This design was run with a modified .lib file in place of the original IHP SG13G2 PDK's. Gate delays, capacitances and power were changed (see the excerpt below), so these are not the results of the original IHP SG13G2. The PDK's .lef, .gds and wire RC files are unchanged.

### config.mk
export PLATFORM = ihp-sg13g2
export DESIGN_NAME = gateway_event_receiver
export DESIGN_NICKNAME = d
export VERILOG_FILES = /design/src/rtl/gateway_rx_pkg.sv /design/src/rtl/gateway_event_receiver_rx_bit_sampler.sv /design/src/rtl/gateway_event_receiver.sv
export SDC_FILE = /design/constraint.sdc
export NUM_CORES = 1
export LEC_CHECK = 0
export BUFFER_PORTS_ARGS = -buffer_cell sg13g2_buf_2
export CAP_MARGIN = 20
export CORE_MARGIN = 20
export CORE_UTILIZATION = 40
export CTS_CLUSTER_SIZE = 7
export DETAILED_ROUTE_END_ITERATION = 10
export LIB_FILES = /design/modified/sg13g2_stdcell_typ_1p20V_25C.lib
export SETUP_SLACK_MARGIN = 0.3
export SYNTH_ARGS = -nofsm -noshare
export SYNTH_HDL_FRONTEND = slang
export SYNTH_HIERARCHICAL = 1
export SYNTH_SLANG_ARGS = --single-unit
### constraint.sdc
create_clock -name Clk -period 3.01 [get_ports Clk]
set_input_delay 0.602 -clock Clk [delete_from_list [all_inputs] [get_ports Clk]]
set_output_delay 0.602 -clock Clk [all_outputs]
set_load 0.05 [all_outputs]
### src/rtl/gateway_rx_pkg.sv
// Shared types and helpers for the gateway event-link receiver.
package gateway_rx_pkg;

    localparam int FLAG_W       = 3;
    localparam int FRAME_DATA_W = 4;

    typedef enum logic [2:0] {
        IDLE,
        START,
        DATA,
        PARITY,
        STOP
    } rx_state_e;

    function automatic logic majority(input logic [FLAG_W-1:0] f);
        return (f[0] & f[1]) | (f[0] & f[2]) | (f[1] & f[2]);
    endfunction

    function automatic logic [3:0] sat_inc4(input logic [3:0] v);
        return (v == 4'hF) ? v : v + 4'd1;
    endfunction

endpackage

### src/rtl/gateway_event_receiver_rx_bit_sampler.sv
// Rx synchronizer and bit-period timer; strobes mid-bit once enabled.
module rx_bit_sampler #(
    parameter int CLKS_PER_BIT = 16
) (
    input  logic clk_i,
    input  logic rst_i,
    input  logic rx_i,
    input  logic en_i,
    output logic strobe_o,
    output logic bit_o
);
    localparam int CNT_W = $clog2(CLKS_PER_BIT);
    localparam logic [CNT_W-1:0] HALF_M1 = CNT_W'(CLKS_PER_BIT / 2 - 1);
    localparam logic [CNT_W-1:0] FULL_M1 = CNT_W'(CLKS_PER_BIT - 1);

    logic [1:0]       sync_q;
    logic [CNT_W-1:0] cnt_q;

    always_ff @(posedge clk_i or posedge rst_i) begin
        if (rst_i) begin
            sync_q <= 2'b11;
            cnt_q  <= '0;
        end else begin
            sync_q <= {sync_q[0], rx_i};
            // Disabled timer preloads half a bit so the first strobe lands mid start bit.
            if (!en_i)
                cnt_q <= HALF_M1;
            else if (cnt_q == '0)
                cnt_q <= FULL_M1;
            else
                cnt_q <= cnt_q - 1'b1;
        end
    end

    assign strobe_o = en_i && (cnt_q == '0);
    assign bit_o    = sync_q[1];

endmodule

### src/rtl/gateway_event_receiver.sv
// Event-link frame receiver with alarm confirmation.
// Define GATEWAY_RX_PARITY_EN to receive and check the even-parity bit.
module gateway_event_receiver
    import gateway_rx_pkg::*;
#(
    parameter int CLKS_PER_BIT  = 16,
    parameter int EVENT_CONFIRM = 2,
    parameter int CLEAR_FRAMES  = 3
) (
    input  logic              Clk,
    input  logic              Reset,
    input  logic              Rx,
    output logic [FLAG_W-1:0] Flag_Out,
    output logic              Event_Out,
    output logic              Frame_Valid,
    output logic              Frame_Error,
    output logic              Alarm,
    output logic [7:0]        Event_Count
);
    rx_state_e               state_q;
    logic [1:0]              bit_cnt_q;
    logic [FRAME_DATA_W-1:0] data_q;
    logic                    wait_high_q;
    logic [FLAG_W-1:0]       flag_q;
    logic                    event_q, valid_q, error_q, alarm_q;
    logic [3:0]              evt_run_q, clr_run_q;
    logic [7:0]              evt_cnt_q;

    logic strobe, rx_bit;
    logic consistent_ok, parity_ok, frame_ok;
    logic [3:0] evt_inc, clr_inc;

    rx_bit_sampler #(.CLKS_PER_BIT(CLKS_PER_BIT)) u_sampler (
        .clk_i    (Clk),
        .rst_i    (Reset),
        .rx_i     (Rx),
        .en_i     (state_q != IDLE),
        .strobe_o (strobe),
        .bit_o    (rx_bit)
    );

`ifdef GATEWAY_RX_PARITY_EN
    logic par_q;
    assign parity_ok = ~^{par_q, data_q};
`else
    assign parity_ok = 1'b1;
`endif

    // data_q = {E, F2, F1, F0} once all data bits are in
    assign consistent_ok = (data_q[3] == majority(data_q[FLAG_W-1:0]));
    assign frame_ok      = parity_ok && consistent_ok;
    assign evt_inc       = sat_inc4(evt_run_q);
    assign clr_inc       = sat_inc4(clr_run_q);

    always_ff @(posedge Clk or posedge Reset) begin
        if (Reset) begin
            state_q     <= IDLE;
            bit_cnt_q   <= '0;
            data_q      <= '0;
            wait_high_q <= 1'b0;
            flag_q      <= '0;
            event_q     <= 1'b0;
            valid_q     <= 1'b0;
            error_q     <= 1'b0;
            alarm_q     <= 1'b0;
            evt_run_q   <= '0;
            clr_run_q   <= '0;
            evt_cnt_q   <= '0;
`ifdef GATEWAY_RX_PARITY_EN
            par_q       <= 1'b0;
`endif
        end else begin
            valid_q <= 1'b0;
            error_q <= 1'b0;
            case (state_q)
                IDLE: begin
                    // After a framing error the line must go high before a new start is trusted.
                    if (wait_high_q) begin
                        if (rx_bit) wait_high_q <= 1'b0;
                    end else if (!rx_bit) begin
                        state_q <= START;
                    end
                end
                START: begin
                    if (strobe) begin
                        if (!rx_bit) begin
                            state_q   <= DATA;
                            bit_cnt_q <= '0;
                        end else begin
                            state_q <= IDLE;
                        end
                    end
                end
                DATA: begin
                    if (strobe) begin
                        data_q    <= {rx_bit, data_q[FRAME_DATA_W-1:1]};
                        bit_cnt_q <= bit_cnt_q + 2'd1;
                        if (bit_cnt_q == 2'd3) begin
`ifdef GATEWAY_RX_PARITY_EN
                            state_q <= PARITY;
`else
                            state_q <= STOP;
`endif
                        end
                    end
                end
`ifdef GATEWAY_RX_PARITY_EN
                PARITY: begin
                    if (strobe) begin
                        par_q   <= rx_bit;
                        state_q <= STOP;
                    end
                end
`endif
                STOP: begin
                    if (strobe) begin
                        state_q <= IDLE;
                        if (!rx_bit) begin
                            error_q     <= 1'b1;
                            wait_high_q <= 1'b1;
                        end else if (!frame_ok) begin
                            error_q <= 1'b1;
                        end else begin
                            valid_q <= 1'b1;
                            flag_q  <= data_q[FLAG_W-1:0];
                            event_q <= data_q[3];
                            if (data_q[3]) begin
                                evt_run_q <= evt_inc;
                                clr_run_q <= '0;
                                if (evt_inc >= 4'(EVENT_CONFIRM)) alarm_q <= 1'b1;
                                if (evt_cnt_q != 8'hFF) evt_cnt_q <= evt_cnt_q + 8'd1;
                            end else begin
                                clr_run_q <= clr_inc;
                                evt_run_q <= '0;
                                if (alarm_q && clr_inc >= 4'(CLEAR_FRAMES)) alarm_q <= 1'b0;
                            end
                        end
                    end
                end
                default: state_q <= IDLE;
            endcase
        end
    end

    assign Flag_Out    = flag_q;
    assign Event_Out   = event_q;
    assign Frame_Valid = valid_q;
    assign Frame_Error = error_q;
    assign Alarm       = alarm_q;
    assign Event_Count = evt_cnt_q;

endmodule

### ihp-sg13g2_excerpts/config.mk
# Excerpt of ihp-sg13g2/config.mk
# The design's config.mk overrides what is set with ?=.
export DONT_USE_CELLS += \
sg13g2_lgcp_1 \
sg13g2_sighold \
sg13g2_slgcp_1 \
sg13g2_dfrbp_2
export IO_PLACER_V ?= Metal2
export IO_PLACER_H ?= Metal3
export MIN_ROUTING_LAYER    ?= Metal2
export MAX_ROUTING_LAYER    ?= Metal5
### ihp-sg13g2_excerpts/tech.lef
# Excerpt of ihp-sg13g2/lef/sg13g2_tech.lef
LAYER Metal2
  TYPE ROUTING ;
  DIRECTION VERTICAL ;
  PITCH 0.48 ;
  WIDTH 0.20 ;
END Metal2
LAYER Metal3
  TYPE ROUTING ;
  DIRECTION HORIZONTAL ;
  PITCH 0.42 ;
  WIDTH 0.20 ;
END Metal3
LAYER Metal4
  TYPE ROUTING ;
  DIRECTION VERTICAL ;
  PITCH 0.48 ;
  WIDTH 0.20 ;
END Metal4
LAYER Metal5
  TYPE ROUTING ;
  DIRECTION HORIZONTAL ;
  PITCH 0.42 ;
  WIDTH 0.20 ;
END Metal5
# Excerpt of ihp-sg13g2/lef/sg13g2_stdcell.lef
SITE CoreSite
  CLASS CORE ;
  SIZE 0.48 BY 3.78 ;
END CoreSite
### ihp-sg13g2_excerpts/setRC.tcl
# Excerpt of ihp-sg13g2/setRC.tcl
# kohm/um and pF/um, for estimates until the routed wires are extracted.
set_layer_rc -layer Metal2 -resistance 2.53519E-03 -capacitance 1.69121E-04
set_layer_rc -layer Metal3 -resistance 1.54329E-03 -capacitance 1.82832E-04
set_layer_rc -layer Metal4 -resistance 6.31424E-04 -capacitance 1.66454E-04
set_layer_rc -layer Metal5 -resistance 6.84051E-04 -capacitance 8.57431E-05
set_wire_rc -signal -resistance 2.07259E-03 -capacitance 1.73072E-04
set_wire_rc -clock -resistance 2.48603E-03 -capacitance 1.44812E-04
### ihp-sg13g2_excerpts/modified/cells.lib
/* Modified .lib (not the original IHP SG13G2 values) */
/* Excerpt of the modified library that the flow read. Cells: for some kinds of gate, the type with
   the most instances after synthesis (run 1). It also covers part of the worst setup path after
   layout (run 1). Some of that path's arcs have their delay table, with only the index points near
   the path's slews and loads. Where several tables fit an arc's edges, the slowest sets its delay;
   tables that set no delay on this path are left out. The other tables are samples, cut to their
   first index points. Everything else is left out. */
/* /design/modified/sg13g2_stdcell_typ_1p20V_25C.lib (modified) */
library (sg13g2_stdcell_typ_1p20V_25C) {
  delay_model : table_lookup;
  capacitive_load_unit (1,pf);
  leakage_power_unit : "1pW";
  time_unit : "1ns";
  voltage_unit : "1V";
  nom_voltage : 1.2;
  power_lut_template (POWER_7x7ds1) {
    variable_1 : input_transition_time;
    variable_2 : total_output_net_capacitance;
  }
  lu_table_template (TIMING_DELAY_7x7ds1) {
    variable_1 : input_net_transition;
    variable_2 : total_output_net_capacitance;
  }
  power_lut_template (passive_POWER_7x1ds1) {
    variable_1 : input_transition_time;
  }
  cell (sg13g2_a21oi_1) {
    area : 9.072;
    cell_leakage_power : 97.3055;
    pin (Y) {
      direction : "output";
      function : "!((A1*A2)+B1)";
      timing () {
        related_pin : "A1";
        timing_sense : negative_unate;
        timing_type : combinational;
        cell_rise (TIMING_DELAY_7x7ds1) {
          index_1 ("0.0186, 0.0966, 0.174");
          index_2 ("0.001, 0.0234");
          values ( \
            "0.0623906, 0.237675", \
            "0.0966216, 0.280845", \
            "0.11536, 0.317141" \
          );
        }
      }
    }
    pin (A1) {
      direction : "input";
      capacitance : 0.00259197;
      rise_capacitance : 0.00256789;
      fall_capacitance : 0.00261605;
    }
    pin (A2) {
      direction : "input";
      capacitance : 0.00262256;
      rise_capacitance : 0.00266241;
      fall_capacitance : 0.00258272;
    }
    pin (B1) {
      direction : "input";
      capacitance : 0.00247533;
      rise_capacitance : 0.00253597;
      fall_capacitance : 0.0024147;
    }
  }
  cell (sg13g2_and2_1) {
    area : 9.072;
    cell_leakage_power : 107.336;
    pin (X) {
      direction : "output";
      function : "(A*B)";
      timing () {
        related_pin : "B";
        timing_sense : positive_unate;
        timing_type : combinational;
        cell_rise (TIMING_DELAY_7x7ds1) {
          index_1 ("0.0186, 0.0966, 0.174");
          index_2 ("0.001, 0.0234, 0.039");
          values ( \
            "0.0581088, 0.11456, 0.150304", \
            "0.0834612, 0.140559, 0.176349", \
            "0.100745, 0.158826, 0.194662" \
          );
        }
      }
    }
    pin (A) {
      direction : "input";
      capacitance : 0.0020849;
      rise_capacitance : 0.00208638;
      fall_capacitance : 0.00208341;
    }
    pin (B) {
      direction : "input";
      capacitance : 0.00207962;
      rise_capacitance : 0.00212339;
      fall_capacitance : 0.00203585;
    }
  }
  cell (sg13g2_buf_1) {
    area : 7.2576;
    cell_leakage_power : 67.2934;
    pin (X) {
      direction : "output";
      function : "A";
      timing () {
        related_pin : "A";
        timing_sense : positive_unate;
        timing_type : combinational;
        cell_rise (TIMING_DELAY_7x7ds1) {
          index_1 ("0.0966, 0.174");
          index_2 ("0.0234, 0.039");
          values ( \
            "0.156689, 0.202519", \
            "0.179318, 0.22506" \
          );
        }
      }
    }
    pin (A) {
      direction : "input";
      capacitance : 0.00244446;
      rise_capacitance : 0.00247615;
      fall_capacitance : 0.00241277;
    }
  }
  cell (sg13g2_dfrbpq_1) {
    area : 48.9888;
    cell_leakage_power : 224.627;
    pin (Q) {
      direction : "output";
      function : "IQ";
      timing () {
        related_pin : "CLK";
        timing_sense : non_unate;
        timing_type : rising_edge;
        cell_rise (TIMING_DELAY_7x7ds1) {
          index_1 ("0.0186, 0.0966");
          index_2 ("0.001, 0.0234");
          values ( \
            "0.250099, 0.35449", \
            "0.310213, 0.415523" \
          );
        }
      }
    }
    pin (CLK) {
      direction : "input";
      capacitance : 0.00310204;
      rise_capacitance : 0.00332567;
      fall_capacitance : 0.00284114;
      internal_power () {
        rise_power (passive_POWER_7x1ds1) {
          index_1 ("0.0186, 0.0966, 0.174");
          values ( \
            "0.0144713, 0.0139653, 0.0139998" \
          );
        }
      }
    }
    pin (D) {
      direction : "input";
      capacitance : 0.00158997;
      rise_capacitance : 0.00157867;
      fall_capacitance : 0.00160129;
    }
    pin (RESET_B) {
      direction : "input";
      capacitance : 0.00569706;
      rise_capacitance : 0.00570818;
      fall_capacitance : 0.00568779;
    }
    ff (IQ,IQN) {
      clear : "RESET_B'";
      clocked_on : "CLK";
      next_state : "D";
    }
  }
  cell (sg13g2_inv_1) {
    area : 5.4432;
    cell_leakage_power : 46.6224;
    pin (Y) {
      direction : "output";
      function : "!(A)";
      timing () {
        related_pin : "A";
        timing_sense : negative_unate;
        timing_type : combinational;
        cell_rise (TIMING_DELAY_7x7ds1) {
          index_1 ("0.0186, 0.0966, 0.174");
          index_2 ("0.001, 0.0234, 0.039");
          values ( \
            "0.0211816, 0.0874438, 0.131981", \
            "0.0410284, 0.1312, 0.177512", \
            "0.0509431, 0.165861, 0.217574" \
          );
        }
      }
    }
    pin (A) {
      direction : "input";
      capacitance : 0.00289612;
      rise_capacitance : 0.00294839;
      fall_capacitance : 0.00284387;
    }
  }
  cell (sg13g2_mux2_1) {
    area : 18.144;
    cell_leakage_power : 206.925;
    pin (X) {
      direction : "output";
      function : "(!S*A0)+(S*A1)";
      timing () {
        related_pin : "S";
        timing_sense : negative_unate;
        timing_type : combinational;
        when : "(A0 * !A1)";
        cell_fall (TIMING_DELAY_7x7ds1) {
          index_1 ("0.0966, 0.174, 0.3294");
          index_2 ("0.001, 0.0234, 0.039");
          values ( \
            "0.154793, 0.214197, 0.246821", \
            "0.173939, 0.233238, 0.265996", \
            "0.201404, 0.260787, 0.293455" \
          );
        }
      }
      internal_power () {
        related_pin : "S";
        rise_power (POWER_7x7ds1) {
          index_1 ("0.0186, 0.0966");
          index_2 ("0.001, 0.0234, 0.039");
          values ( \
            "0.0144321, 0.0150372, 0.0150809", \
            "0.0142868, 0.0148613, 0.0149542" \
          );
        }
      }
    }
    pin (A0) {
      direction : "input";
      capacitance : 0.00255811;
      rise_capacitance : 0.00259717;
      fall_capacitance : 0.00251903;
    }
    pin (A1) {
      direction : "input";
      capacitance : 0.00265384;
      rise_capacitance : 0.00269275;
      fall_capacitance : 0.00261493;
    }
    pin (S) {
      direction : "input";
      capacitance : 0.00464629;
      rise_capacitance : 0.00468886;
      fall_capacitance : 0.00460371;
    }
  }
  cell (sg13g2_nand2_1) {
    area : 7.2576;
    cell_leakage_power : 43.0602;
    pin (Y) {
      direction : "output";
      function : "!(A*B)";
    }
    pin (A) {
      direction : "input";
      capacitance : 0.00230874;
      rise_capacitance : 0.00234211;
      fall_capacitance : 0.00227538;
    }
    pin (B) {
      direction : "input";
      capacitance : 0.0023825;
      rise_capacitance : 0.00247682;
      fall_capacitance : 0.00228816;
    }
  }
  cell (sg13g2_nand2b_1) {
    area : 9.072;
    pin (Y) {
      direction : "output";
      function : "!(!A_N*B)";
      timing () {
        related_pin : "B";
        timing_sense : negative_unate;
        timing_type : combinational;
        cell_rise (TIMING_DELAY_7x7ds1) {
          index_1 ("0.0186, 0.0966");
          index_2 ("0.001, 0.0234");
          values ( \
            "0.0413276, 0.14297", \
            "0.0826959, 0.211448" \
          );
        }
      }
    }
    pin (A_N) {
      direction : "input";
      capacitance : 0.00179374;
      rise_capacitance : 0.00181768;
      fall_capacitance : 0.00176981;
    }
    pin (B) {
      direction : "input";
      capacitance : 0.0024203;
      rise_capacitance : 0.00251497;
      fall_capacitance : 0.00232563;
    }
  }
  cell (sg13g2_nor2_1) {
    area : 7.2576;
    cell_leakage_power : 40.6325;
    pin (Y) {
      direction : "output";
      function : "!(A+B)";
    }
    pin (A) {
      direction : "input";
      capacitance : 0.00297987;
      rise_capacitance : 0.00295194;
      fall_capacitance : 0.0030078;
    }
    pin (B) {
      direction : "input";
      capacitance : 0.00286068;
      rise_capacitance : 0.00293291;
      fall_capacitance : 0.00278843;
    }
  }
  cell (sg13g2_nor2_2) {
    area : 10.8864;
    pin (Y) {
      direction : "output";
      function : "!(A+B)";
      timing () {
        related_pin : "A";
        timing_sense : negative_unate;
        timing_type : combinational;
        cell_fall (TIMING_DELAY_7x7ds1) {
          index_1 ("0.0966, 0.174");
          index_2 ("0.001, 0.0234, 0.039");
          values ( \
            "0.0606235, 0.114038, 0.140976", \
            "0.0782302, 0.148537, 0.182383" \
          );
        }
      }
    }
    pin (A) {
      direction : "input";
      capacitance : 0.00568725;
      rise_capacitance : 0.00564245;
      fall_capacitance : 0.00573206;
    }
    pin (B) {
      direction : "input";
      capacitance : 0.00549223;
      rise_capacitance : 0.0056361;
      fall_capacitance : 0.00534836;
    }
  }
  cell (sg13g2_o21ai_1) {
    area : 9.072;
    cell_leakage_power : 100.046;
    pin (Y) {
      direction : "output";
      function : "!((A1+A2)*B1)";
      timing () {
        related_pin : "A1";
        timing_sense : negative_unate;
        timing_type : combinational;
        cell_rise (TIMING_DELAY_7x7ds1) {
          index_1 ("0.0186, 0.0966");
          index_2 ("0.001, 0.0234, 0.039");
          values ( \
            "0.0661731, 0.221391, 0.327674", \
            "0.0943948, 0.253472, 0.360035" \
          );
        }
      }
      internal_power () {
        related_pin : "B1";
        rise_power (POWER_7x7ds1) {
          index_1 ("0.0186, 0.0966, 0.174");
          index_2 ("0.001, 0.0234, 0.039");
          values ( \
            "0.00291718, 0.00380181, 0.00378868", \
            "0.002653, 0.00339524, 0.00346237", \
            "0.00290841, 0.00314607, 0.00338095" \
          );
        }
      }
    }
    pin (A1) {
      direction : "input";
      capacitance : 0.00276467;
      rise_capacitance : 0.00284063;
      fall_capacitance : 0.00268871;
    }
    pin (A2) {
      direction : "input";
      capacitance : 0.00273929;
      rise_capacitance : 0.00289258;
      fall_capacitance : 0.002586;
    }
    pin (B1) {
      direction : "input";
      capacitance : 0.0026319;
      rise_capacitance : 0.00270569;
      fall_capacitance : 0.0025581;
    }
  }
  cell (sg13g2_or3_1) {
    area : 12.7008;
    cell_leakage_power : 59.7423;
    pin (X) {
      direction : "output";
      function : "(A+B+C)";
      timing () {
        related_pin : "A";
        timing_sense : positive_unate;
        timing_type : combinational;
        cell_rise (TIMING_DELAY_7x7ds1) {
          index_1 ("0.0186, 0.0966, 0.174");
          index_2 ("0.001, 0.0234");
          values ( \
            "0.0748854, 0.153349", \
            "0.122313, 0.201233", \
            "0.154557, 0.234745" \
          );
        }
      }
    }
    pin (A) {
      direction : "input";
      capacitance : 0.00217915;
      rise_capacitance : 0.00218804;
      fall_capacitance : 0.00217027;
    }
    pin (B) {
      direction : "input";
      capacitance : 0.00212321;
      rise_capacitance : 0.00215408;
      fall_capacitance : 0.00209234;
    }
    pin (C) {
      direction : "input";
      capacitance : 0.00201859;
      rise_capacitance : 0.00209949;
      fall_capacitance : 0.0019377;
    }
  }
  cell (sg13g2_xor2_1) {
    area : 14.5152;
    cell_leakage_power : 101.649;
    pin (X) {
      direction : "output";
      function : "(A^B)";
      timing () {
        related_pin : "A";
        timing_sense : non_unate;
        timing_type : combinational;
        cell_rise (TIMING_DELAY_7x7ds1) {
          index_1 ("0.0186, 0.0966");
          index_2 ("0.001, 0.0234");
          values ( \
            "0.0704714, 0.2288", \
            "0.104808, 0.26852" \
          );
        }
      }
    }
    pin (A) {
      direction : "input";
      capacitance : 0.00586018;
      rise_capacitance : 0.00592992;
      fall_capacitance : 0.00579042;
    }
    pin (B) {
      direction : "input";
      capacitance : 0.00523832;
      rise_capacitance : 0.00532111;
      fall_capacitance : 0.00515554;
    }
  }
}
# results with the modified .lib
* Word level (Yosys, flattened, before mapping)
Index checks and enable logic that the tools add are counted.
** Operators by class
- Bitwise gates (word level) :: 5
- Add/sub/neg operators :: 5
- $lt $le $gt $ge :: 2
- Muxes and demuxes :: 34
- Equal/unequal tests :: 17
- Reductions and logical operators :: 15
** Operators by type and width (number)
- 4-bit 2-to-1 mux :: 6
- 3-bit 2-to-1 mux :: 6
- 6-bit AND reduction :: 3
- 2-bit != test (second input constant) :: 8
- 1-bit 2-to-1 mux :: 15
- 3-bit one-hot mux with 4 select lines :: 1
- 4-bit by 1-bit adder with 4-bit output (second input constant) :: 2
- 8-bit by 1-bit adder with 8-bit output (second input constant) :: 1
- 4-bit equality test (second input constant) :: 2
- 4-bit by 2-bit >= comparator with 1-bit output (second input constant) :: 2
- 2-bit 2-to-1 mux :: 4
- 8-bit != test (second input constant) :: 1
- 4-bit AND reduction :: 2
- 2-bit nonzero test :: 3
- 4-bit logical NOT :: 1
- 2-bit one-hot mux with 2 select lines :: 1
- 4-bit by 1-bit subtractor with 4-bit output (second input constant) :: 1
- 1-bit bitwise AND :: 3
- 3-bit by 1-bit equality test with 1-bit output (second input constant) :: 1
- 3-bit by 2-bit equality test with 1-bit output (second input constant) :: 1
- 3-bit equality test (second input constant) :: 1
- 3-bit logical NOT :: 1
- 3-bit AND reduction :: 1
- 3-bit nonzero test :: 1
- 8 further kinds :: 10
** Word-level totals
- Register bits :: 39
- Input bits :: 3
- Logic and storage cells :: 92

* Logic depth before layout (Yosys ltp)
Gate-level depths: netlist (run 1).
- Word-level depth :: 8
- Gate-level depth with buffers :: 10
- Mapped depth without buffers :: 8

* Modules after synthesis
Netlist (run 1), hierarchy kept.
** By module, submodules not included
- gateway_event_receiver :: seq. area each 1616.6 um^2, area an instance 3086.2 um^2, instances 1, cells an instance 177
- rx_bit_sampler :: seq. area each 293.9 um^2, area an instance 415.5 um^2, instances 1, cells an instance 19

* Worst setup path before layout (run 1)
No wires, ideal clock.
- Path kind :: flip-flop to flip-flop
- Start :: reg state_q[2]
- End :: reg evt_cnt_q[6], in the netlist Event_Count[6]
- Required time :: 2.811 ns
- Cell stages (with the launch flop) :: 10
- Setup slack :: 1.010 ns
- Setup time :: 0.199 ns
- Data arrival time :: 1.800 ns
- Path buffers :: 2
- Cells stage by stage :: dfrbpq_1 nand2b_1 nor2b_1 nor2b_1 and2_1 buf_2 nand3_1 buf_4 nor4_1 mux2_1
** Between the ends
- Word-level cells in the longest chain between the ends :: 3
- Elaborated cells between the ends (all ways) :: 4
- Those cells by class :: eq/ne (1); reduce/logical (3)
** Ends and longest elaborated chain
- from (decl) :: line gateway_event_receiver.sv:20 : rx_state_e state_q;
- from (signal assigned) :: line gateway_event_receiver.sv:57 : state_q <= IDLE;
- from (signal assigned) :: line gateway_event_receiver.sv:81 : state_q <= START;
- from (signal assigned) :: line gateway_event_receiver.sv:87 : state_q <= DATA;
- 3-bit nonzero test :: line gateway_event_receiver.sv:37 : .en_i (state_q != IDLE),
- 1-bit logical AND :: line gateway_event_receiver_rx_bit_sampler.sv:35 : assign strobe_o = en_i && (cnt_q == '0);
- via strobe :: line gateway_event_receiver.sv:29 : logic strobe, rx_bit;
- 6-bit AND reduction (no source line)
- to (signal assigned) :: line gateway_event_receiver.sv:131 : if (evt_cnt_q != 8'hFF) evt_cnt_q <= evt_cnt_q + 8'd1;
- to (decl) :: line gateway_event_receiver.sv:27 : logic [7:0] evt_cnt_q;
The timed path passes the listed nets, and every way through them passes these cells.
A chain may end at the register's enable or synchronous reset.

* Final worst setup path (run 1)
- Start :: reg state_q[1]
- End :: reg clr_run_q[0]
** Between the ends
- Word-level cells in the longest chain between the ends :: 3
- Elaborated cells between the ends (all ways) :: 4
- Those cells by class :: eq/ne (1); reduce/logical (3)
** Ends and longest elaborated chain
- 3-bit nonzero test :: line gateway_event_receiver.sv:37
- 1-bit logical AND :: line gateway_event_receiver_rx_bit_sampler.sv:35
- via strobe :: line gateway_event_receiver.sv:29
- 4-bit AND reduction (no source line)
- to (signal assigned) :: line gateway_event_receiver.sv:133 : clr_run_q <= clr_inc;
- to (decl) :: line gateway_event_receiver.sv:26 : logic [3:0] evt_run_q, clr_run_q;
The timed path passes the listed nets, and every way through them passes these cells.

* Use of the excerpt's cells after synthesis (run 1)
** Cells by type
- dfrbpq_1 :: number 39, total area 1910.6 um^2
- inv_1 :: number 19, total area 103.4 um^2
- o21ai_1 :: number 17, total area 154.2 um^2
- nand2_1 :: number 15, total area 108.9 um^2
- mux2_1 :: number 12, total area 217.7 um^2
- a21oi_1 :: number 8, total area 72.6 um^2
- and2_1 :: number 7, total area 63.5 um^2
- or3_1 :: number 5, total area 63.5 um^2
- buf_1 :: number 5, total area 36.3 um^2
- nand2b_1 :: number 4, total area 36.3 um^2
- nor2_1 :: number 4, total area 29.0 um^2
- xor2_1 :: number 3, total area 43.5 um^2
- nor2_2 :: number 2, total area 21.8 um^2
- types not in the excerpt (17) :: number 56, total area 640.4 um^2
- all cells :: number 196, total area 3501.7 um^2

* Slew, load and delay along the final worst setup path (run 1)
With extracted wires. A load is pins plus wire; the timer also models wire resistance, so a delay can differ from the table's value at that load.
** Launch
- Path kind :: flip-flop to flip-flop
- Launch clock arrival :: 0.2440 ns
** Arcs
- dfrbpq_1 :: timing arc CLK to Q, transitions rise to rise, wire delay to the input 0.0000 ns, input slew 0.0415 ns, fanout 6, load capacitance 0.0231 pF, cell delay 0.3706 ns
- nor2_2 :: timing arc A to Y, transitions rise to fall, wire delay to the input 0.0003 ns, input slew 0.1599 ns, fanout 7, load capacitance 0.0245 pF, cell delay 0.1443 ns
- nand2b_1 :: timing arc B to Y, transitions fall to rise, wire delay to the input 0.0001 ns, input slew 0.0943 ns, fanout 6, load capacitance 0.0187 pF, cell delay 0.1827 ns
- nor2b_1 :: timing arc B_N to Y, transitions rise to rise, wire delay to the input 0.0002 ns, input slew 0.1554 ns, fanout 2, load capacitance 0.0060 pF, cell delay 0.1877 ns
- nor2b_1 :: timing arc B_N to Y, transitions rise to rise, wire delay to the input 0.0000 ns, input slew 0.0902 ns, fanout 3, load capacitance 0.0095 pF, cell delay 0.1892 ns
- and2_1 :: timing arc B to X, transitions rise to rise, wire delay to the input 0.0000 ns, input slew 0.1245 ns, fanout 6, load capacitance 0.0220 pF, cell delay 0.1434 ns
- nand3_1 :: timing arc C to Y, transitions rise to fall, wire delay to the input 0.0002 ns, input slew 0.0824 ns, fanout 6, load capacitance 0.0325 pF, cell delay 0.4299 ns
- nor2_2 :: timing arc A to Y, transitions fall to rise, wire delay to the input 0.0004 ns, input slew 0.4520 ns, fanout 2, load capacitance 0.0065 pF, cell delay 0.1557 ns
- buf_1 :: timing arc A to X, transitions rise to rise, wire delay to the input 0.0000 ns, input slew 0.1160 ns, fanout 8, load capacitance 0.0376 pF, cell delay 0.2035 ns
- mux2_1 :: timing arc S to X, transitions rise to fall, wire delay to the input 0.0009 ns, input slew 0.1666 ns, fanout 1, load capacitance 0.0023 pF, cell delay 0.1755 ns
** End of the path
- Data arrival time :: 2.4287 ns
- Required time :: 3.0757 ns
- Setup slack :: 0.6470 ns

# results with the modified .lib
==> results of run 1 <==
area by class of cell:
class | count | area, um2 | area share (%)
timing repair buffer | 29 | 241 | 6.32
inverter | 19 | 103 | 2.71
sequential | 39 | 1910 | 50.0
clock inverter | 1 | 5.44 | 0.143
clock buffer | 9 | 131 | 3.42
multi-input combinational | 131 | 1430 | 37.4
cells in the final DEF (no fill, tap or decap):
cell,count
dfrbpq_1,39
inv_1,20
o21ai_1,17
buf_2,17
nand2_1,15
nand3_1,13
mux2_1,12
buf_1,12
nand4_1,10
buf_4,9
a21oi_1,8
and2_1,7
and3_1,6
or3_1,5
nand2b_1,4
nor2_1,4
xor2_1,3
a221oi_1,3
nor3_1,3
nor4_1,3
a22oi_1,3
nor2_2,2
nor4_2,2
and4_1,2
or2_1,2
a21o_1,2
nor2b_1,2
nor3_2,1
or4_1,1
nand3b_1,1
worst min path at each step:
stage / startpoint / to / slack (ns) / cells after the start
global placement: u_sampler/sync_q[0] / u_sampler/sync_q[1] / 0.30 / 0
CTS: u_sampler/sync_q[0] / u_sampler/sync_q[1] / 0.32 / 0
detailed placement: u_sampler/sync_q[0] / u_sampler/sync_q[1] / 0.30 / 0
global route: u_sampler/sync_q[0] / u_sampler/sync_q[1] / 0.33 / 0
finish: u_sampler/sync_q[0] / u_sampler/sync_q[1] / 0.32 / 0
floorplan: u_sampler/sync_q[0] / u_sampler/sync_q[1] / 0.30 / 0
state kept, by name (all words and copies together) (netlist names), 2 cells and up:
| register | flops |
|---|---|
| bit_cnt_q | 2 |
| u_sampler/sync_q | 2 |
| u_sampler/cnt_q | 4 |
| Flag_Out | 3 |
| evt_run_q | 4 |
| clr_run_q | 4 |
| state_q | 3 |
| data_q | 4 |
| Event_Count | 8 |
where the power goes:
group          switching [mW]  internal, mW  total [mW]
sequential             0.0145         0.967       0.982
clock                   0.118         0.174       0.292
combinational          0.0381        0.0434      0.0815
through the flow:
step / cell area, um2 / hold WS, ns / cells
detailed placement: 3680 / 0.303 / 218
CTS: 3820 / 0.322 / 228
global route: 3820 / 0.326 / 228
global placement: 3680 / 0.301 / 218
floorplan: 3500 / 0.300 / 196
finish: 3820 / 0.320 / 228
cell families after synthesis:
kind of cell,after synthesis
buf+inv,26
flops,39
xor+xnor,3
mux,12
simple gates,83
compound gates,33
layer usage:
metal / track usage [%] / up-vias
Metal5: 0 / -
Metal4: 0 / 0
Metal3: 6.79 / 7
Metal2: 10.8 / 639
Metal1: - / 786
==> report_table.html, run 1 <==
<table>
<tr><th>Metric</th><th>Value</th></tr>
<tr><th colspan="2">STA</th></tr>
<tr><td>Worst Clk Skew</td><td>0.00494 ns</td></tr>
<tr><td>Final period utilization</td><td>78.5%</td></tr>
<tr><td>Setup repair after global routing missed its margin</td><td>false</td></tr>
<tr><td>Final-report max-slew violation count</td><td>0</td></tr>
<tr><td>Final setup violating endpoints</td><td>0</td></tr>
<tr><td>Max-fanout violation count</td><td>0</td></tr>
<tr><td>Worst Slack Setup Final</td><td>0.647 ns</td></tr>
<tr><td>Fmax achieved</td><td>423 MHz</td></tr>
<tr><td>Clock period minus worst slack</td><td>2.36 ns</td></tr>
<tr><td>Worst slew margin</td><td>78.9%</td></tr>
<tr><td>Final hold violation count</td><td>0</td></tr>
<tr><td>Final-layout setup total negative slack</td><td>0 ns</td></tr>
<tr><td>Transition time at the pin with the least slew margin</td><td>0.529 ns</td></tr>
<tr><th colspan="2">Worst setup path</th></tr>
<tr><td>Cell-by-cell trace of the critical path</td><td>nor2_2, nand2b_1, nor2b_1, nor2b_1, and2_1, nand3_1, nor2_2, buf_1, mux2_1</td></tr>
<tr><td>End point of the critical path</td><td>clr_run_q[0]</td></tr>
<tr><td>Worst reg-to-reg path cell count</td><td>9</td></tr>
<tr><td>Logic depth of the worst setup path including buffers</td><td>9</td></tr>
<tr><td>Register-to-register path setup slack</td><td>0.65 ns</td></tr>
<tr><td>Delay contributed by the slowest stage of the critical path</td><td>0.43 ns</td></tr>
<tr><td>Endpoint of the worst-slack reg-to-reg timing path</td><td>clr_run_q[0]</td></tr>
<tr><td>Crit path buf inv count</td><td>1</td></tr>
<tr><td>Crit path required time</td><td>3.08 ns</td></tr>
<tr><td>Cell at the slowest stage of the critical path</td><td>nand3_1</td></tr>
<tr><td>Launching element type of the critical path</td><td>flip-flop</td></tr>
<tr><td>CP Capture Type</td><td>flip-flop</td></tr>
<tr><td>Max Fanout on Critical Path</td><td>8</td></tr>
<tr><td>Worst Setup SP</td><td>state_q[1]</td></tr>
<tr><td>Worst R2R Start</td><td>state_q[1]</td></tr>
<tr><td>Critical path class</td><td>reg2reg</td></tr>
<tr><td>Delay-heaviest family, CP</td><td>simple AND/OR/NAND/NOR gates</td></tr>
<tr><td>Data arrival time of the critical path</td><td>2.43 ns</td></tr>
<tr><th colspan="2">Run</th></tr>
<tr><td>Maximum capacitance violations</td><td>0</td></tr>
<tr><th colspan="2">Clocking</th></tr>
<tr><td>Number of sinks driven by the clock tree</td><td>39</td></tr>
<tr><td>Max H-tree Level</td><td>3</td></tr>
<tr><td>Maximum buffer depth of the clock tree</td><td>2</td></tr>
<tr><td>Hold buffer count at CTS</td><td>0</td></tr>
<tr><td>Number of clock buffers inserted by TritonCTS</td><td>9</td></tr>
<tr><td>Clock slew at reported path FFs</td><td>0.04 ns</td></tr>
<tr><td>Clock insertion delay at the later pin of the skew report</td><td>0.25 ns</td></tr>
<tr><td>Number of gates given a new drive strength after cts</td><td>0</td></tr>
<tr><td>CTS tree</td><td>done</td></tr>
<tr><td>Count of buffers added by post-CTS timing repair for setup</td><td>0</td></tr>
<tr><td>Buffer cell driving the clock tree root</td><td>buf_4</td></tr>
<tr><th colspan="2">Synthesis</th></tr>
<tr><td>Cell type with the highest aggregate area in the netlist</td><td>dfrbpq_1</td></tr>
<tr><td>Most frequently used flop master after synthesis</td><td>dfrbpq_1</td></tr>
<tr><td>Commonest cells in the synthesized netlist</td><td>39 x dfrbpq_1, 19 x inv_1, 17 x o21ai_1</td></tr>
<tr><td>Synthesis-stage register bit count</td><td>39</td></tr>
<tr><td>Area contributors post-synth</td><td>dfrbpq_1 55%, mux2_1 6.2%, o21ai_1 4.4%</td></tr>
<tr><td>Synthesized cell area</td><td>0.00350 mm2</td></tr>
<tr><td>Mux share of post-synthesis cell area</td><td>6.22%</td></tr>
<tr><td>Xor-xnor portion of the synthesized cell area</td><td>1.24%</td></tr>
<tr><td>Unique cell type count in the Yosys netlist</td><td>30</td></tr>
<tr><td>Top-area cell type share of the netlist area</td><td>54.6%</td></tr>
<tr><td>Total of warnings raised by yosys</td><td>4</td></tr>
<tr><td>Post-synthesis sequential area ratio</td><td>54.6%</td></tr>
<tr><td>Average instance area after synthesis</td><td>17.9 um2</td></tr>
<tr><td>Main combinational cell family by area after synthesis</td><td>simple AND/OR/NAND/NOR gates</td></tr>
<tr><td>Area share of and/or/nand/nor cells after synthesis</td><td>23.9%</td></tr>
<tr><td>Syn Nets</td><td>199</td></tr>
<tr><td>Cell count after synthesis</td><td>196</td></tr>
<tr><td>Synthesized-area fraction occupied by ao, oa, aoi and oai cells</td><td>9.38%</td></tr>
<tr><td>Most repeated cell in the gate-level netlist after synthesis</td><td>dfrbpq_1</td></tr>
<tr><th colspan="2">Drt</th></tr>
<tr><td>Vias per cell</td><td>6.28</td></tr>
<tr><td>Metal3 wire length</td><td>2420 um</td></tr>
<tr><td>Wire length on Metal2</td><td>2740 um</td></tr>
<tr><td>TritonRoute pass-1 iters</td><td>4</td></tr>
<tr><td>Final wirelength</td><td>5170 um</td></tr>
<tr><td>Vias after detailed routing</td><td>1432</td></tr>
<tr><td>Antenna violation net count after detailed routing</td><td>0</td></tr>
<tr><td>Number of DRC violations after detailed routing</td><td>0</td></tr>
<tr><td>Metal4 wirelength from detailed routing</td><td>11 um</td></tr>
<tr><td>Topmost layer with routed signal wires</td><td>Metal4</td></tr>
<tr><td>Wire per inst</td><td>22.7 um</td></tr>
<tr><td>DRT iter0 DRCs</td><td>64</td></tr>
<tr><th colspan="2">Worst hold path</th></tr>
<tr><td>Kind of path behind the tightest hold check</td><td>reg2reg</td></tr>
<tr><th colspan="2">Layout</th></tr>
<tr><td>Nets@finish</td><td>232</td></tr>
<tr><td>Fraction of layout cells with a size suffix above 1</td><td>13.6%</td></tr>
<tr><td>Core occupancy in the finished layout</td><td>45.2%</td></tr>
<tr><td>Antenna fix cells</td><td>0</td></tr>
<tr><td>Layout filler cell count</td><td>507</td></tr>
<tr><td>Area Overhead vs Synth</td><td>9.07%</td></tr>
<tr><th colspan="2">Die</th></tr>
<tr><td>Std-Cell Core Area</td><td>0.00845 mm2</td></tr>
<tr><td>Starting Density</td><td>41.5%</td></tr>
<tr><td>Die Ht</td><td>134 um</td></tr>
<tr><td>Number of standard-cell rows in the floorplan</td><td>24</td></tr>
<tr><td>I/O pin total</td><td>18</td></tr>
<tr><td>Well tap count</td><td>0</td></tr>
<tr><td>Die area</td><td>0.0178 mm2</td></tr>
<tr><td>Die outline width</td><td>134 um</td></tr>
<tr><th colspan="2">Global route</th></tr>
<tr><td>Antenna violations before repair</td><td>0</td></tr>
<tr><td>Wire length of the first global-routing pass</td><td>8330 um</td></tr>
<tr><td>Vias in the first global route</td><td>1446</td></tr>
<tr><td>Overall Global Routing Usage</td><td>4.26%</td></tr>
<tr><td>Remaining Overflow, GRT</td><td>0</td></tr>
<tr><td>Maximum number of pins on one net before global-route repair</td><td>9</td></tr>
<tr><th colspan="2">Place</th></tr>
<tr><td>Quantity of I/O buffers inserted on ports</td><td>17</td></tr>
<tr><td>Post-detailed-placement half-perimeter wirelength</td><td>3790 um</td></tr>
<tr><td>Post-Place Worst Slack</td><td>0.644 ns</td></tr>
<tr><td>GPL Wtd Cong</td><td>0.464</td></tr>
<tr><th colspan="2">Pwr</th></tr>
<tr><td>Worst ir drop on vdd</td><td>3720 uV</td></tr>
<tr><td>Design Power</td><td>1.36 mW</td></tr>
<tr><td>P_leak</td><td>200 nW</td></tr>
<tr><td>Power per cell area</td><td>355 mW/mm2</td></tr>
<tr><th colspan="2">Run status</th></tr>
<tr><td>Run status</td><td>completed</td></tr>
</table>
(Power assumes the default switching activity.)
==> run 2, diff against run 1 <==
==> constraint.sdc (replaced) <==
create_clock -name Clk -period 1.96 [get_ports Clk]
set_input_delay 0.392 -clock Clk [delete_from_list [all_inputs] [get_ports Clk]]
set_output_delay 0.392 -clock Clk [all_outputs]
set_load 0.05 [all_outputs]
# results with the modified .lib
==> report_table.html, run 2 (same netlist as run 1, synthesis figures left out) <==
<table>
<tr><th>Metric</th><th>Value</th></tr>
<tr><th colspan="2">Layout</th></tr>
<tr><td>Area Overhead vs Synth</td><td>17.5%</td></tr>
<tr><td>Number of flip-flops under the largest register name</td><td>8 (unchanged)</td></tr>
<tr><td>Layout filler cell count</td><td>509 (+0.39%)</td></tr>
<tr><td>Final Non-Filler Cells</td><td>256 (+12%)</td></tr>
<tr><td>Antenna fix cells</td><td>0 (unchanged)</td></tr>
<tr><td>Most frequent standard cell in the layout excluding fill and tap cells</td><td>dfrbpq_1</td></tr>
<tr><td>Fraction of layout cells with a size suffix above 1</td><td>19.1% (+5.5 points)</td></tr>
<tr><td>Most used cells in the layout excluding fill and tap cells</td><td>36 x dfrbpq_1, 33 x buf_1, 22 x buf_2</td></tr>
<tr><td>Nets@finish</td><td>254 (+9.5%)</td></tr>
<tr><td>FF+latch area</td><td>0.00192 mm2 (+0.29%)</td></tr>
<tr><td>Footprint of the multi-input gates</td><td>0.00147 mm2 (+2.7%)</td></tr>
<tr><th colspan="2">Global route</th></tr>
<tr><td>Antenna violations before repair</td><td>0 (unchanged)</td></tr>
<tr><td>Maximum number of pins on one net before global-route repair</td><td>9 (unchanged)</td></tr>
<tr><td>Overall Global Routing Usage</td><td>4.84% (+0.58 points)</td></tr>
<tr><td>Vias in the first global route</td><td>1577 (+9.1%)</td></tr>
<tr><td>Wire length of the first global-routing pass</td><td>9460 um (+14%)</td></tr>
<tr><td>Remaining Overflow, GRT</td><td>0 (unchanged)</td></tr>
<tr><th colspan="2">STA</th></tr>
<tr><td>Worst Clk Skew</td><td>0.00788 ns (+0.00294 ns)</td></tr>
<tr><td>Final setup violating endpoints</td><td>0 (unchanged)</td></tr>
<tr><td>Setup repair after global routing missed its margin</td><td>true</td></tr>
<tr><td>Max-fanout violation count</td><td>0 (unchanged)</td></tr>
<tr><td>Final period utilization</td><td>93.3% (+15 points)</td></tr>
<tr><td>Final-report max-slew violation count</td><td>0 (unchanged)</td></tr>
<tr><td>Fmax achieved</td><td>547 MHz (+29%)</td></tr>
<tr><td>Transition time at the pin with the least slew margin</td><td>0.281 ns (-0.248 ns)</td></tr>
<tr><td>Final hold violation count</td><td>0 (unchanged)</td></tr>
<tr><td>Clock period minus worst slack</td><td>1.83 ns (-0.534 ns)</td></tr>
<tr><td>Final-layout setup total negative slack</td><td>0 ns (unchanged)</td></tr>
<tr><td>Worst slew margin</td><td>88.8% (+9.9 points)</td></tr>
<tr><td>Worst hold slack</td><td>0.267 ns (-0.0525 ns)</td></tr>
<tr><th colspan="2">Pwr</th></tr>
<tr><td>Worst ir drop on vdd</td><td>4330 uV (+17%)</td></tr>
<tr><td>Power per cell area</td><td>538 mW/mm2 (+52%)</td></tr>
<tr><td>P_leak</td><td>188 nW (-5.9%)</td></tr>
<tr><th colspan="2">Worst setup path</th></tr>
<tr><td>Worst R2R Start</td><td>state_q[0]</td></tr>
<tr><td>Worst Setup SP</td><td>state_q[0]</td></tr>
<tr><td>Register-to-register path setup slack</td><td>0.13 ns (-0.52 ns)</td></tr>
<tr><td>Cell-by-cell trace of the critical path</td><td>nor2_2, nand2b_1, nor2b_2, nor2b_2, and2_2, nand3_1, buf_2, nor2_2, buf_2, mux2_1</td></tr>
<tr><td>Crit path required time</td><td>2.03 ns (-1.05 ns)</td></tr>
<tr><td>Critical path class</td><td>reg2reg</td></tr>
<tr><td>Worst reg-to-reg path cell count</td><td>10 (+1)</td></tr>
<tr><td>Launching element type of the critical path</td><td>flip-flop</td></tr>
<tr><td>CP Capture Type</td><td>flip-flop</td></tr>
<tr><td>Endpoint of the worst-slack reg-to-reg timing path</td><td>Flag_Out[0]</td></tr>
<tr><td>Data arrival time of the critical path</td><td>1.90 ns (-0.53 ns)</td></tr>
<tr><td>Max Fanout on Critical Path</td><td>5 (-3)</td></tr>
<tr><td>Cell at the slowest stage of the critical path</td><td>dfrbpq_2</td></tr>
<tr><td>End point of the critical path</td><td>Flag_Out[0]</td></tr>
<tr><td>Delay contributed by the slowest stage of the critical path</td><td>0.31 ns (-0.12 ns)</td></tr>
<tr><th colspan="2">Drt</th></tr>
<tr><td>Vias after detailed routing</td><td>1562 (+9.1%)</td></tr>
<tr><td>Metal3 wire length</td><td>2410 um (-0.58%)</td></tr>
<tr><td>DRT iter0 DRCs</td><td>95 (+48%)</td></tr>
<tr><td>Antenna violation net count after detailed routing</td><td>0 (unchanged)</td></tr>
<tr><td>Metal4 wirelength from detailed routing</td><td>118 um (+970%)</td></tr>
<tr><td>Final wirelength</td><td>6040 um (+17%)</td></tr>
<tr><td>TritonRoute pass-1 iters</td><td>4 (unchanged)</td></tr>
<tr><td>Wire per inst</td><td>23.6 um (+4.0%)</td></tr>
<tr><td>Number of DRC violations after detailed routing</td><td>0 (unchanged)</td></tr>
<tr><td>Wire length on Metal2</td><td>3510 um (+28%)</td></tr>
<tr><td>Vias per cell</td><td>6.10 (-2.9%)</td></tr>
<tr><th colspan="2">Clocking</th></tr>
<tr><td>Buffer cell driving the clock tree root</td><td>buf_4</td></tr>
<tr><td>Clock insertion delay at the later pin of the skew report</td><td>0.25 ns (about the same)</td></tr>
<tr><td>Number of clock buffers inserted by TritonCTS</td><td>9 (unchanged)</td></tr>
<tr><td>Maximum buffer depth of the clock tree</td><td>2 (unchanged)</td></tr>
<tr><td>Max H-tree Level</td><td>3 (unchanged)</td></tr>
<tr><td>Clock slew at reported path FFs</td><td>0.05 ns (about the same)</td></tr>
<tr><td>Number of sinks driven by the clock tree</td><td>39 (unchanged)</td></tr>
<tr><td>CTS tree</td><td>done</td></tr>
<tr><th colspan="2">Place</th></tr>
<tr><td>GPL Wtd Cong</td><td>0.471 (+1.5%)</td></tr>
<tr><td>Quantity of I/O buffers inserted on ports</td><td>17 (unchanged)</td></tr>
<tr><td>Post-detailed-placement half-perimeter wirelength</td><td>4020 um (+6.1%)</td></tr>
<tr><td>Placed Cells incl. Taps</td><td>222 (+1.8%)</td></tr>
<tr><th colspan="2">Die</th></tr>
<tr><td>Die Ht</td><td>134 um (unchanged)</td></tr>
<tr><td>Starting Density</td><td>41.5% (unchanged)</td></tr>
<tr><td>Die outline width</td><td>134 um (unchanged)</td></tr>
<tr><td>Die area</td><td>0.0178 mm2 (unchanged)</td></tr>
<tr><td>Number of standard-cell rows in the floorplan</td><td>24 (unchanged)</td></tr>
<tr><td>I/O pin total</td><td>18 (unchanged)</td></tr>
<tr><td>Std-Cell Core Area</td><td>0.00845 mm2 (unchanged)</td></tr>
<tr><td>Well tap count</td><td>0 (unchanged)</td></tr>
<tr><th colspan="2">Run</th></tr>
<tr><td>Maximum capacitance violations</td><td>0 (unchanged)</td></tr>
<tr><th colspan="2">Worst hold path</th></tr>
<tr><td>Hold Crit Start</td><td>Rx</td></tr>
<tr><td>Kind of path behind the tightest hold check</td><td>in2reg</td></tr>
<tr><th colspan="2">Run status</th></tr>
<tr><td>Run status</td><td>completed</td></tr>
</table>
-- run 2: changes by cell type in the layout (fill, tap and decap cells not counted), sizes merged --
cell	change
buf	+28
-- run 2: worst min path at each step --
stage	endpoint	slack (ns)	cells past startpoint
floorplan	u_sampler/sync_q[1]	0.30	0
global placement	u_sampler/sync_q[1]	0.30	0
detailed placement	u_sampler/sync_q[1]	0.30	0
CTS	u_sampler/sync_q[0]	0.25	2
global route	u_sampler/sync_q[0]	0.23	2
finish	u_sampler/sync_q[0]	0.27	2
-- run 2: final cells by class --
class                   instances  area share (%)
flip-flops and latches         39            46.6
multi-input cells             131            35.6
repair buffers                 51            10.8
clock buffers                  15            4.23
inverters                      19            2.65
clock inverters                 1           0.132
-- run 2: worst max-delay path, delay by kind of cell, from the launching register on --
family                 cells  cell delay [ns]
flip-flops                 1             0.31
buffers and inverters      2             0.32
multiplexers               1             0.15
AND/OR/NAND/NOR            7             0.88
-- run 2: timing repair --
item | 4_1_cts | 5_1_grt
resized for setup | 5 | 8
pin swaps | 4 | 4
hold buffers | 0 | 0
cloned | 0 | 0
setup buffers | 9 | 9
setup endpoints to repair | 20 | 29
-- run 2: per-stage QoR --
| step | total power [mW] | instance area [um2] | worst slack [ns] | utilization, % |
|---|---|---|---|---|
| 2_1_floorplan | 1.63 | 3520 | 0.0853 | - |
| 3_3_place_gp | 1.67 | 3740 | 0.142 | 44.2 |
| 3_5_place_dp | 1.67 | 3740 | 0.0923 | 44.2 |
| 4_1_cts | 2.21 | 4010 | 0.243 | 47.4 |
| 5_1_grt | 2.28 | 4110 | 0.0297 | 48.7 |
| 6_report | 2.21 | 4110 | 0.131 | 48.7 |
-- run 2: layer usage --
layer	up-vias	share of wire [%]	track usage, %
Metal1	843	-	-
Metal2	701	58	12.6
Metal3	18	40	7.33
Metal4	0	2.0	0.0805
Metal5	-	0	0
-- run 2: report_power, final --
group	internal (mW)	switching (mW)
sequential	1.49	0.0188
clock	0.322	0.202
combinational	0.107	0.0771
